[src/rtl/apb_pkg.sv]
// Shared types and constants for the APB slave family.
package apb_pkg;

   typedef enum logic {APB_IDLE, APB_ACCESS} apb_slv_state_e;

   localparam int WAIT_CNT_W = 4;

endpackage

[src/rtl/apb_slave_fsm.sv]
// APB3 slave handshake: tracks setup/access phases, counts wait states, drives pready.
// state      | meaning
// APB_IDLE   | no transfer in progress; psel here is the setup phase
// APB_ACCESS | transfer selected; counting down wait states until pready
module apb_slave_fsm
   import apb_pkg::*;
#(
   parameter int WAIT_STATES = 0
) (
   input  logic pclk_i,
   input  logic preset_i,
   input  logic psel_i,
   input  logic penable_i,
   output logic pready_o,
   output logic xfer_done_o
);

   apb_slv_state_e          state_q, state_d;
   logic [WAIT_CNT_W-1:0]   cnt_q, cnt_d;

   always_ff @(posedge pclk_i) begin
      if (preset_i) begin
         state_q <= APB_IDLE;
         cnt_q   <= '0;
      end else begin
         state_q <= state_d;
         cnt_q   <= cnt_d;
      end
   end

   always_comb begin
      state_d     = state_q;
      cnt_d       = cnt_q;
      pready_o    = 1'b0;
      xfer_done_o = 1'b0;
      unique case (state_q)
         APB_IDLE: begin
            if (psel_i) begin
               state_d = APB_ACCESS;
               cnt_d   = WAIT_CNT_W'(WAIT_STATES);
            end
         end
         APB_ACCESS: begin
            if (!psel_i) begin
               state_d = APB_IDLE;
            end else if (penable_i) begin
               if (cnt_q != '0) begin
                  cnt_d = cnt_q - WAIT_CNT_W'(1);
               end else begin
                  // Reset in the completing cycle must suppress the handshake.
                  pready_o    = !preset_i;
                  xfer_done_o = !preset_i;
                  state_d     = APB_IDLE;
               end
            end
         end
         default: state_d = APB_IDLE;
      endcase
   end

endmodule

[src/rtl/apb_reg_slave.sv]
// Parametrised APB3 register bank with read-back, wait states, pslverr and read-only
// hardware-sourced registers.
module apb_reg_slave
   import apb_pkg::*;
#(
   parameter int                     DATA_WIDTH  = 32,
   parameter int                     NUM_REGS    = 4,
   parameter int                     ADDR_WIDTH  = 4,
   parameter int                     WAIT_STATES = 0,
   parameter logic [NUM_REGS-1:0]    RO_MASK     = '0,
   parameter logic [DATA_WIDTH-1:0]  RESET_VAL   = '0
) (
   input  logic                           pclk_i,
   input  logic                           preset_i,
   input  logic                           psel_i,
   input  logic                           penable_i,
   input  logic                           pwrite_i,
   input  logic [ADDR_WIDTH-1:0]          paddr_i,
   input  logic [DATA_WIDTH-1:0]          pwdata_i,
   output logic [DATA_WIDTH-1:0]          prdata_o,
   output logic                           pready_o,
   output logic                           pslverr_o,
   input  logic [NUM_REGS*DATA_WIDTH-1:0] hw_in_i,
   output logic [NUM_REGS*DATA_WIDTH-1:0] reg_out_o
);

   logic                  xfer_done;
   logic [NUM_REGS-1:0]   addr_hit;
   logic                  in_range;
   logic                  ro_hit;
   logic                  wr_en;
   logic [DATA_WIDTH-1:0] rd_val;
   logic [DATA_WIDTH-1:0] regs_q  [NUM_REGS];
   logic [DATA_WIDTH-1:0] reg_val [NUM_REGS];

   apb_slave_fsm #(
      .WAIT_STATES (WAIT_STATES)
   ) u_fsm (
      .pclk_i      (pclk_i),
      .preset_i    (preset_i),
      .psel_i      (psel_i),
      .penable_i   (penable_i),
      .pready_o    (pready_o),
      .xfer_done_o (xfer_done)
   );

   // One-hot decode; an all-zero result means paddr lies past the last register.
   always_comb begin
      addr_hit = '0;
      for (int i = 0; i < NUM_REGS; i++) begin
         if (paddr_i == ADDR_WIDTH'(i)) addr_hit[i] = 1'b1;
      end
   end

   assign in_range = |addr_hit;
   assign ro_hit   = |(addr_hit & RO_MASK);
   assign wr_en    = xfer_done && pwrite_i && in_range && !ro_hit;

   always_comb begin
      reg_out_o = '0;
      rd_val    = '0;
      for (int i = 0; i < NUM_REGS; i++) begin
         reg_val[i] = RO_MASK[i] ? hw_in_i[i*DATA_WIDTH +: DATA_WIDTH] : regs_q[i];
         reg_out_o[i*DATA_WIDTH +: DATA_WIDTH] = reg_val[i];
         if (addr_hit[i]) rd_val = reg_val[i];
      end
   end

   always_ff @(posedge pclk_i) begin
      if (preset_i) begin
         for (int i = 0; i < NUM_REGS; i++) regs_q[i] <= RESET_VAL;
      end else if (wr_en) begin
         for (int i = 0; i < NUM_REGS; i++) begin
            if (addr_hit[i]) regs_q[i] <= pwdata_i;
         end
      end
   end

   assign pslverr_o = pready_o && (!in_range || (pwrite_i && ro_hit));
   assign prdata_o  = (pready_o && !pwrite_i) ? rd_val : '0;

endmodule

[config.mk]
export PLATFORM = asap7
export DESIGN_NAME = apb_reg_slave
export DESIGN_NICKNAME = d
export VERILOG_FILES = /design/src/rtl/apb_pkg.sv /design/src/rtl/apb_slave_fsm.sv /design/src/rtl/apb_reg_slave.sv
export SDC_FILE = /design/constraint.sdc
export NUM_CORES = 1
export LEC_CHECK = 0
export ABC_AREA = 1
export BUFFER_PORTS_ARGS = -buffer_cell BUFx2_ASAP7_75t_R
export CAP_MARGIN = 20
export CORE_MARGIN = 0.75
export CORE_UTILIZATION = 40
export CORNER = TC
export DETAILED_ROUTE_END_ITERATION = 12
export PLACE_DENSITY = 0.69
export REMOVE_ABC_BUFFERS = 1
export SYNTH_ARGS = -nofsm -noshare
export SYNTH_HDL_FRONTEND = slang
export SYNTH_SLANG_ARGS = --single-unit
[constraint.sdc]
# times in ps, capacitances in fF
create_clock -name pclk_i -period 340 [get_ports pclk_i]
set_input_delay 68 -clock pclk_i [delete_from_list [all_inputs] [get_ports pclk_i]]
set_output_delay 68 -clock pclk_i [all_outputs]
set_load 5 [all_outputs]
# ---- Word-level counts from Yosys, hierarchy flattened
# Memories as Yosys holds them, arrays and structs flattened.
# Index checks and enable logic that the tools add are counted.
dict set report classes {
  n_bitwise 5
  n_eq_ne 7
  addsub 1
  muxes 45
  n_reduce_logical 11
}
# operator n
set op_table {}
lappend op_table {{$mux 32} 9}
lappend op_table {{$mux 1} 30}
lappend op_table {{$mux 4} 4}
lappend op_table {{$eq 4x2->1 const B} 2}
lappend op_table {{$ne 2x2->1 const B} 4}
lappend op_table {{$pmux 4 s2} 1}
lappend op_table {{$eq 4x1->1 const B} 1}
lappend op_table {{$logic_and 1x1->1} 4}
lappend op_table {{$logic_not 4->1} 1}
lappend op_table {{$or 1x1->1} 4}
lappend op_table {{$reduce_and 4->1} 1}
lappend op_table {{$reduce_bool 4->1} 1}
lappend op_table {{$reduce_or 4->1} 1}
lappend op_table {{$sub 4x1->4 const B} 1}
lappend op_table {{$logic_not 1->1} 3}
lappend op_table {{$pmux 1 s2} 1}
lappend op_table {{$not 1->1} 1}
dict set report word_totals {
  ff_bits 5
  ram_bits 128
  n_memories 1
}
# memory words word_bits read_ports rd_clocked_by_memory_dff wr line_no
set mem_list {}
lappend mem_list {regs_q 4 32 4 0 4 apb_reg_slave.sv:33} ;# logic [DATA_WIDTH-1:0] regs_q [NUM_REGS];

# ---- Logic depth before layout (Yosys ltp)
# Gate-level depths: netlist of the first run.
dict set report logic_depth {
  depth_word 11
  depth_mapped 9
}

# ---- By module
# Synthesis of the first run repeated with hierarchy kept, for this count alone.
dict set report hier_totals {
  hier_cells 994
  hier_area_um2 119.089
}
# mod seq_area_each_um2 area_each_um2 cells_each n_inst
set modules_own_cells {}
lappend modules_own_cells {apb_reg_slave 37.325 114.001 951 1}
lappend modules_own_cells {apb_slave_fsm 1.458 5.088 43 1}

# ---- Least setup slack after synthesis of the first run
# OpenSTA, ideal clock, no wires.
dict set report synth_path {
  kind {input to output}
  start {in paddr_i[1]}
  end {out prdata_o[6]}
  stages 8
  t_arrival_ps 257.8
  slack_ps 14.2
  n_path_buf 2
  required_ps 272.0
  path_cell_list {BUFx3 -> INVx1 -> AND3x1 -> INVx1 -> BUFx2 -> OAI22x1 -> INVx1 -> AOI21x1}
}
dict set report synth_between {
  elab_chain_len 7
}
# element line_no
set synth_lines {}
lappend synth_lines {{start, declared} apb_reg_slave.sv:18} ;# input logic [ADDR_WIDTH-1:0] paddr_i,
lappend synth_lines {{$logic_not 4->1} apb_reg_slave.sv:51} ;# if (paddr_i == ADDR_WIDTH'(i)) addr_hit[i] = 1'b1;
lappend synth_lines {{$mux 1} apb_reg_slave.sv:51}
lappend synth_lines {{$mux 32 (3 in a row)} apb_reg_slave.sv:65} ;# if (addr_hit[i]) rd_val = reg_val[i];
lappend synth_lines {{$mux 32 (*)} apb_reg_slave.sv:65}
lappend synth_lines {{$mux 32 (*)} apb_reg_slave.sv:80} ;# assign prdata_o = (pready_o && !pwrite_i) ? rd_val : '0;
lappend synth_lines {{end, declared} apb_reg_slave.sv:20} ;# output logic [DATA_WIDTH-1:0] prdata_o,
# Mark *: on every way between the ends. The rest lies on a longest branch, timed or not.

# ---- Final worst setup path of the first run
dict set report layout_path {
  start {reg u_fsm.cnt_q[0]}
  end {out prdata_o[3]}
}
dict set report layout_between {
  elab_chain_len 7
}
# element line_no
set layout_lines {}
lappend layout_lines {{start, declared} apb_slave_fsm.sv:19} ;# logic [WAIT_CNT_W-1:0] cnt_q, cnt_d;
lappend layout_lines {{start signal, assigned} apb_slave_fsm.sv:27} ;# cnt_q <= cnt_d;
lappend layout_lines {{$reduce_bool 4->1} apb_slave_fsm.sv:47} ;# if (cnt_q != '0) begin
lappend layout_lines {{$mux 1} apb_slave_fsm.sv:47}
lappend layout_lines {{$mux 1} apb_slave_fsm.sv:46} ;# end else if (penable_i) begin
lappend layout_lines {{$mux 1} apb_slave_fsm.sv:44} ;# if (!psel_i) begin
lappend layout_lines {{$mux 1} apb_slave_fsm.sv:36} ;# unique case (state_q)
lappend layout_lines {{$logic_and 1x1->1} apb_reg_slave.sv:80}
lappend layout_lines {{$mux 32} apb_reg_slave.sv:80}
# No other way between the ends.

==> results_dict.tcl, run 1 <==
set metrics [dict create \
    status "complete, but fails checks" \
    violations "negative setup slack" \
    cp-end-kind "output pin" \
    layout_commonest_cell "OAI21x1" \
    yosys_register_bits 133 \
    skew_ps 5.75 \
    fillers 1309 \
    totalWireLength_microns 2430 \
    port_buffers 202 \
    dp_hpwl_microns 1800 \
    power_w 0.00105 \
    required_ps 272 \
    worst-path-buf-inv 3 \
    syn_to_final_growth_pct 24.0 \
    combPwrFrac 0.070 \
    p_per_area_nw_per_um2 8600 \
    p_leak_nw 130 \
    wl_per_cell_microns 2.18 \
    drv_cap 0 \
    syn_area_per_cell_sq_um 0.128 \
    period_share 1.12 \
    fmax_mhz 2630 \
    antenna_cells 0 \
    row_count 57 \
    setup_viol 33 \
    register_area_sq_um 38.8 \
    die_area_sq_um 296 \
    die_w_microns 17.2 \
    utilization 0.507 \
    grt_first_pass_wirelength_microns 3790 \
    hold_buffers 0 \
    intPower_w 0.000799 \
    crit_family "simple AND/OR/NAND/NOR gates" \
    syn-instance-count 767 \
    drc_errors 0 \
    initial_utilization 0.409 \
    numCtsBuffers 17 \
    timing.final.ws_setup_ps -40.2 \
    track_usage 0.102 \
    p_clk_frac 0.483 \
    fin_crit_ps 380 \
    ant_nets 0 \
    wl_m4_microns 258 \
    htree_levels 4 \
    place_ws_ps -0.592 \
    path_max_fanout 5 \
    path_cells "NAND2x2 > NOR3x2 > AND3x4 > BUFx6f > BUFx12f > OAI21x1 > AOI21x1 > BUFx3" \
    cts.sinks 133 \
    worstSetupPathType "reg -> out" \
    setup_tns_ps -1118 \
    drt-initial-drc-count 83 \
    hold_path.class "in -> reg" \
    arrival_ps 312 \
    rsz0062_at_grt "yes" \
    slew_viol_final 0 \
    yosysSeqAreaShare 0.394 \
    cts_tree "built" \
    grt_max_degree 33 \
    drtPass1Iterations 4 \
    r2r_slack_ps 52 \
    synth_top_area_share 0.394 \
    nets 1159 \
    critPathSlowestCell "DFFHQNx1" \
    yosys_warnings 1 \
    hold_violations 0 \
    cts.clk_slew.worst_paths_ps 16 \
    final_cell_mix "182 x OAI21x1, 178 x BUFx2, 154 x NAND2x1, 140 x INVx1, 133 x DFFHQNx1" \
    slowest_delay_ps 63 \
    vias 7223 \
    start_kind "flop" \
    gp_congestion 0.534 \
    switching_power_w 0.000250 \
    multi_input_area_sq_um 47.7 \
    m3_length_microns 1120 \
    die_height_microns 17.2 \
    drive_above_1_share 0.327 \
    pwr-share-seq 0.446 \
    drt-vias-per-instance 6.47 \
    io_pins 331 \
    synth_area_leaders "DFFHQNx1 39%, OAI21x1 22%, NAND2x1 14%, INVx1 6.2%, AOI21x1 4.0%" \
    switching_share 0.238 \
    clockBufferDepth 2 \
    slew_headroom 0.739 \
    wl_m2_microns 971 \
    irDropWorstVdd_v 0.00355 \
    clock_latency_ps 84 \
    root_buffer "BUFx4" \
    grt_pass1_vias 6992 \
    syn_area_sq_um 98.5 \
    ys_types 24 \
    netlist.top_cell.by_area "DFFHQNx1" \
    grt.overflow.total 0 \
    tightest_slew_ps 83.5 \
    core_sq_um 241 \
]
## flip-flops by register name, summed over array words and instances (netlist names)
| signal | count |
|---|---|
| regs_q | 128 |
| u_fsm.cnt_q | 4 |
| u_fsm.state_q | 1 |
## worst min-delay path, cell delays in order
cell     delay (ps)
BUFx2            20
NAND2x1          14
OAI21x1           8
## kinds of logic (layout without fill, tap and decap cells)
logic type | Yosys count | in the layout | share of synthesized area
and+or+nand+nor | 183 | 183 | 0.171
buffers and inverters | 189 | 424 | 0.124
AOI/OAI and AO/OA | 262 | 262 | 0.311
DFF | 133 | 133 | 0.394
## cells in the mapped netlist
| cell type | n |
|---|---|
| BUFx12f | 12 |
| OAI21x1 | 182 |
| OA21x2 | 24 |
| BUFx2 | 12 |
| NOR2x1 | 6 |
| AND3x1 | 5 |
| INVx5 | 1 |
| AO21x1 | 3 |
| NOR3x1 | 1 |
| AND2x2 | 7 |
| DFFHQNx1 | 133 |
| BUFx5 | 1 |
| INVx2 | 6 |
| OA211x2 | 1 |
| BUFx6f | 1 |
| OAI22x1 | 2 |
| AOI22x1 | 16 |
| NAND2x2 | 4 |
| NAND3x2 | 1 |
| NOR2x2 | 5 |
| BUFx3 | 16 |
| AOI21x1 | 34 |
| NAND2x1 | 154 |
| INVx1 | 140 |
## area by class of cell
cell class              instances  area share
flip-flops and latches        133       0.318
well taps                     114      0.0272
inverters                     147      0.0541
clock buffers                  23      0.0396
repair buffers                246       0.165
multi-input cells             445       0.391
clock inverters                 8     0.00573
## metal layers
metal | GRT usage | vias up | part of all wire
M5 | 0.0241 | 0 | 0.031
M3 | 0.199 | 399 | 0.46
M4 | 0.0471 | 118 | 0.11
M6 | 0 | 0 | 0
M7 | 0 | - | 0
M2 | 0.232 | 3852 | 0.40
M1 | - | 2854 | -
## metrics by stage
stage | cell area (sq um) | hold WS, ps | instances
global placement | 115 | 51.4 | 1081
floorplan | 92.8 | 50.1 | 725
CTS | 122 | 11.7 | 1116
global route | 122 | 9.64 | 1116
detailed placement | 115 | 51.7 | 1081
finish | 122 | 13.3 | 1116
## power by group through the flow
stage | logic, W | clock network (W) | registers, W
after floorplan | 0.0000358 | 0 | 0.000484
after global placement | 0.0000711 | 0 | 0.000483
final | 0.0000740 | 0.000507 | 0.000469
after detailed placement | 0.0000714 | 0 | 0.000483
after CTS | 0.0000746 | 0.000511 | 0.000469
after global routing | 0.0000777 | 0.000525 | 0.000468
## path summary, 6_finish.rpt
| check | start | to | cells past startpoint |
|---|---|---|---|
| worst min register to register | regs_q[2][20] | regs_q[2][20] | 1 |
| worst max-delay path | u_fsm.cnt_q[0] | prdata_o[3] | 8 |
| worst min-delay path | pwdata_i[29] | regs_q[3][29] | 3 |
| worst max register to register | u_fsm.state_q | regs_q[1][2] | 9 |
## repair_timing
action | 4_1_cts | 5_1_grt
gates cloned | 0 | 0
pin swaps | 4 | 0
setup buffers | 4 | 0
resized for setup | 33 | 2
endpoints found under the setup margin | 33 | 34
No activity file was read; power rests on OpenSTA's default activity.
==> run 2: changes to the inputs <==
--- a/config.mk
+++ b/config.mk
@@ -12,7 +12,7 @@
 export CORE_UTILIZATION = 40
 export CORNER = TC
 export DETAILED_ROUTE_END_ITERATION = 12
-export PLACE_DENSITY = 0.69
+export PLACE_DENSITY = 0.72
 export REMOVE_ABC_BUFFERS = 1
 export SYNTH_ARGS = -nofsm -noshare
 export SYNTH_HDL_FRONTEND = slang
==> constraint.sdc (replaced) <==
# times in ps, capacitances in fF
create_clock -name pclk_i -period 347 [get_ports pclk_i]
set_input_delay 34.7 -clock pclk_i [delete_from_list [all_inputs] [get_ports pclk_i]]
set_output_delay 34.7 -clock pclk_i [all_outputs]
set_load 5 [all_outputs]
==> results_dict.tcl, run 2 (synthesized netlist as in run 1, its figures left out) <==
set metrics [dict create \
    status "completed" \
    numCtsBuffers 17 \
    syn_to_final_growth_pct 28.5 \
    startpoint "u_fsm.cnt_q[1]" \
    worstSetupPathType "reg -> out" \
    slew_viol_final 0 \
    antenna_cells 0 \
    rsz0062_at_grt "yes" \
    cp-end-kind "output pin" \
    wl_per_cell_microns 2.14 \
    initial_utilization 0.409 \
    skew_ps 6.80 \
    rr_endpoint "regs_q[1][30]" \
    place_ws_ps 37.8 \
    setup_tns_ps 0 \
    hold_violations 0 \
    reg2reg_depth 8 \
    io_pins 331 \
    tightest_slew_ps 135 \
    drtPass1Iterations 4 \
    nets 1221 \
    reg.largest.list "regs_q: 128 flops, u_fsm.cnt_q: 4 flops, u_fsm.state_q: 1 flops" \
    setup_viol 0 \
    track_usage 0.104 \
    core_sq_um 241 \
    r2r-start "u_fsm.cnt_q[1]" \
    vias 7643 \
    die_height_microns 17.2 \
    fin_crit_ps 346 \
    fillers 1299 \
    port_buffers 202 \
    placed_cells 1067 \
    grt_first_pass_wirelength_microns 3880 \
    drv_cap 0 \
    arrival_ps 311 \
    gp_congestion 0.530 \
    hold_depth 5 \
    grt.overflow.total 0 \
    path_max_fanout 6 \
    final_cell_mix "240 x BUFx2, 182 x OAI21x1, 154 x NAND2x1, 140 x INVx1, 133 x DFFHQNx1" \
    slew_headroom 0.578 \
    die_w_microns 17.2 \
    irDropWorstVdd_v 0.00275 \
    regMostFlops "regs_q" \
    period_share 0.996 \
    drt-initial-drc-count 101 \
    row_count 57 \
    p_per_area_nw_per_um2 8240 \
    m3_length_microns 1170 \
    drt-vias-per-instance 6.49 \
    required_ps 312 \
    wl_m4_microns 270 \
    layout_commonest_cell "BUFx2" \
    fmax_mhz 2890 \
    grt_max_degree 33 \
    p_leak_nw 134 \
    start_kind "flop" \
    hold_path.class "in -> reg" \
    utilization 0.525 \
    wl_m2_microns 1000 \
    grt_pass1_vias 7250 \
    die_area_sq_um 296 \
    largest_reg_flops 128 \
    dp_hpwl_microns 1770 \
    totalWireLength_microns 2520 \
    htree_levels 4 \
    drc_errors 0 \
    clockBufferDepth 2 \
    fin_cells 1178 \
    clock_latency_ps 84 \
    cts.sinks 133 \
    cts_tree "built" \
    ant_nets 0 \
    root_buffer "BUFx4" \
    cts.clk_slew.worst_paths_ps 17 \
    cp-endpoint "prdata_o[9]" \
    timing.final.ws_setup_ps 1.38 \
    drive_above_1_share 0.367 \
    r2r_slack_ps 34 \
]
## run 2: layout make-up
cell class | instances | area (sq um) | area share
clock inverter | 8 | 0.685 | 0.00541
timing repair buffer | 307 | 24.4 | 0.193
clock buffer | 23 | 4.88 | 0.0386
inverter | 147 | 6.66 | 0.0526
tap | 114 | 3.32 | 0.0263
timing repair inverter | 1 | 0.117 | 0.000922
multi-input combinational | 445 | 47.7 | 0.377
sequential | 133 | 38.8 | 0.306
## run 2: layer usage
metal,GRT usage,share of wire,vias up
M3,0.200,0.47,488
M7,0,0,-
M1,-,-,2978
M4,0.0358,0.11,108
M2,0.247,0.40,4069
M6,0,0,0
M5,0.0278,0.029,0
## run 2: repair_timing
item	CTS	global route
hold endpoints to repair	133	0
pin swaps	3	2
setup buffers	6	1
gates resized for setup	24	29
setup endpoints to repair	32	32
hold buffers	70	0
cloned	2	1
## run 2: power by group
group | switching, W | total, W | internal [W] | leakage, nW
clock network | 0.000195 | 0.000499 | 0.000304 | 8.14
logic | 0.0000522 | 0.0000842 | 0.0000319 | 96.8
registers | 0.00000151 | 0.000459 | 0.000458 | 29.1
## run 2: metrics by stage
step	hold slack [ps]	instance area (sq um)	power, W
floorplan	39.5	92.8	0.000509
global placement	51.3	114	0.000540
global route	6.53	127	0.00106
finish	9.85	127	0.00104
CTS	9.75	126	0.00105
detailed placement	51.7	114	0.000540
## run 2: worst min-delay path by stage
stage                        from            end  slack, ps
floorplan             pwdata_i[0]   regs_q[0][0]         40
global placement    regs_q[1][21]  regs_q[1][21]         51
detailed placement  regs_q[1][29]  regs_q[1][29]         52
CTS                        psel_i  u_fsm.state_q         10
global route               psel_i  u_fsm.state_q          7
finish               pwdata_i[22]  regs_q[1][22]         10
## run 2: worst max-delay path, cell delays in order (launching register included)
cell,delay [ps]
DFFHQNx1,65
NAND2x2,24
NOR3x2,16
AND3x4,38
BUFx12f,25
INVx6,13
AOI21x1,11
BUFx3,26
==> run 3: changes to the inputs <==
--- a/config.mk
+++ b/config.mk
@@ -5,14 +5,14 @@
 export SDC_FILE = /design/constraint.sdc
 export NUM_CORES = 1
 export LEC_CHECK = 0
-export ABC_AREA = 1
+export ABC_AREA = 0
 export BUFFER_PORTS_ARGS = -buffer_cell BUFx2_ASAP7_75t_R
 export CAP_MARGIN = 20
 export CORE_MARGIN = 0.75
 export CORE_UTILIZATION = 40
 export CORNER = TC
 export DETAILED_ROUTE_END_ITERATION = 12
-export PLACE_DENSITY = 0.72
+export PLACE_DENSITY = 0.71
 export REMOVE_ABC_BUFFERS = 1
 export SYNTH_ARGS = -nofsm -noshare
 export SYNTH_HDL_FRONTEND = slang
==> results_dict.tcl, run 3 <==
set metrics [dict create \
    status "complete, but fails checks" \
    violations "negative setup slack" \
    slew_headroom 0.217 \
    fin_crit_ps 356 \
    tightest_slew_ps 250 \
    largest_reg_flops 128 \
    yosys_warnings 1 \
    irDropWorstVdd_v 0.00314 \
    fin_cells 1221 \
    yosysSeqAreaShare 0.376 \
    p_leak_nw 138 \
    synth_area_leaders "DFFHQNx1 38%, AND4x1 9.7%, NOR2x1 8.5%, AO21x1 8.4%, INVx1 5.8%" \
    syn_area_per_cell_sq_um 0.122 \
    setup_viol 23 \
    final_cell_mix "236 x BUFx2, 138 x INVx1, 132 x DFFHQNx1, 100 x NOR2x1, 99 x AO21x1" \
    grt_pass1_vias 8347 \
    layout_commonest_cell "BUFx2" \
    slew_viol_final 0 \
    track_usage 0.115 \
    syn_area_sq_um 103 \
    io_pins 331 \
    hold_path.class "in -> reg" \
    die_height_microns 17.6 \
    die_w_microns 17.6 \
    grt_first_pass_wirelength_microns 4450 \
    ys_async_sr_fraction 0 \
    syn_to_final_growth_pct 27.5 \
    synth_top_area_share 0.376 \
    arrival_ps 321 \
    multi_input_area_sq_um 51.9 \
    drt-vias-per-instance 7.47 \
    worstSetupPathType "reg -> out" \
    skew_ps 4.89 \
    ant_nets 0 \
    synth_most_common_cell "INVx1" \
    root_buffer "BUFx4" \
    reg.largest.list "regs_q: 128 flops, u_fsm.cnt_q: 4 flops, u_fsm.state_q: 1 flops" \
    htree_levels 4 \
    fmax_mhz 2810 \
    cts_tree "built" \
    gp_congestion 0.575 \
    start_kind "flop" \
    required_ps 312 \
    drc_errors 0 \
    dp_hpwl_microns 1890 \
    path_max_fanout 8 \
    clockBufferDepth 2 \
    period_share 1.02 \
    rsz0062_at_grt "yes" \
    yosys_register_bits 133 \
    reg2reg_depth 6 \
    regMostFlops "regs_q" \
    netlist.top_cell.by_area "DFFHQNx1" \
    totalWireLength_microns 2940 \
    row_count 59 \
    p_per_area_nw_per_um2 8110 \
    yosys_most_used_dff "DFFHQNx1" \
    drive_above_1_share 0.426 \
    fillers 1321 \
    clock_latency_ps 84 \
    drt-initial-drc-count 173 \
    syn-instance-count 845 \
    grt.overflow.total 0 \
    placed_cells 1118 \
    grt_max_degree 67 \
    timing.final.ws_setup_ps -8.51 \
    initial_utilization 0.404 \
    cts.clk_slew.worst_paths_ps 18 \
    die_area_sq_um 309 \
    worst_hold_slack_ps 3.16 \
    drtPass1Iterations 5 \
    setup_tns_ps -92.6 \
    hold_depth 4 \
    register_area_sq_um 38.8 \
    drv_cap 0 \
    antenna_cells 0 \
    wl_per_cell_microns 2.41 \
    ys_types 26 \
    nets 1259 \
    ys_top_cells_by_count "138 x INVx1, 133 x DFFHQNx1, 100 x NOR2x1" \
    core_sq_um 255 \
    cp-end-kind "output pin" \
    numCtsBuffers 17 \
    port_buffers 202 \
    hold_violations 0 \
    cts.sinks 133 \
    vias 9119 \
]
## run 3: cell types whose count changed after synthesis, sizes merged, moves of 16 or more
cell,previous run,this run
OA222,0,23
AND4,0,98
AOI211,0,23
AOI22,16,0
AO21,3,129
AOI21,34,0
AND2,7,24
NAND2,158,5
OAI21,182,0
NOR2,11,100
BUF,42,82
OA211,1,35
## run 3: repair_timing
item                                    CTS  global route
gates cloned                              1             0
setup buffers                             4             0
hold buffers                             66             0
pin swaps                                10             2
gates resized for setup                  31            30
endpoints found under the setup margin   32            32
endpoints found under the hold margin   132             0
## run 3: area by class of cell
| cell class | instances | share of cell area |
|---|---|---|
| Tap cell | 118 | 0.0261 |
| Clock inverter | 11 | 0.0155 |
| Clock buffer | 21 | 0.0361 |
| Multi-Input combinational cell | 492 | 0.394 |
| Sequential cell | 133 | 0.295 |
| Inverter | 138 | 0.0459 |
| Timing Repair Buffer | 308 | 0.187 |
## run 3: cell families after synthesis
logic type	synth area share
DFF	0.376
buffers and inverters	0.123
AOI/OAI and AO/OA	0.265
and+or+nand+nor	0.237
## run 3: path summary, 6_finish.rpt
kind                   from             to  slack (ps)
max          u_fsm.cnt_q[0]    prdata_o[1]          -9
min             pwdata_i[5]   regs_q[2][5]           3
max reg2reg  u_fsm.cnt_q[0]  regs_q[3][15]          29
min reg2reg    regs_q[3][0]   regs_q[3][0]          74
## run 3: power breakdown
part	internal [W]	switching (W)	total (W)
combinational	0.0000298	0.0000503	0.0000802
clock	0.000311	0.000220	0.000531
sequential	0.000456	0.000000606	0.000456
total	0.000797	0.000271	0.00107
## run 3: per-layer routing
metal | up-vias | track usage | wire, microns
M5 | 0 | 0.0289 | 108
M4 | 130 | 0.0350 | 387
M2 | 4778 | 0.271 | 1090
M7 | - | 0 | 0
M1 | 3438 | - | -
M3 | 773 | 0.224 | 1360
M6 | 0 | 0 | 0
## run 3: metrics by stage
stage | cell area [sq um] | utilization | setup slack [ps] | power (W)
after floorplan | 96.6 | - | -175 | 0.000500
after global placement | 118 | 0.463 | 24.7 | 0.000538
after detailed placement | 118 | 0.463 | 24.0 | 0.000538
after CTS | 131 | 0.512 | -9.34 | 0.00107
after global routing | 132 | 0.515 | -21.6 | 0.00109
final | 132 | 0.515 | -8.51 | 0.00107
## run 3: critical path, cell delays in order (launching register included)
cell,delay (ps)
DFFHQNx2,58
AND4x1,35
AND5x2,45
NAND2x2,18
BUFx6f,27
AOI211x1,20
BUFx3,28
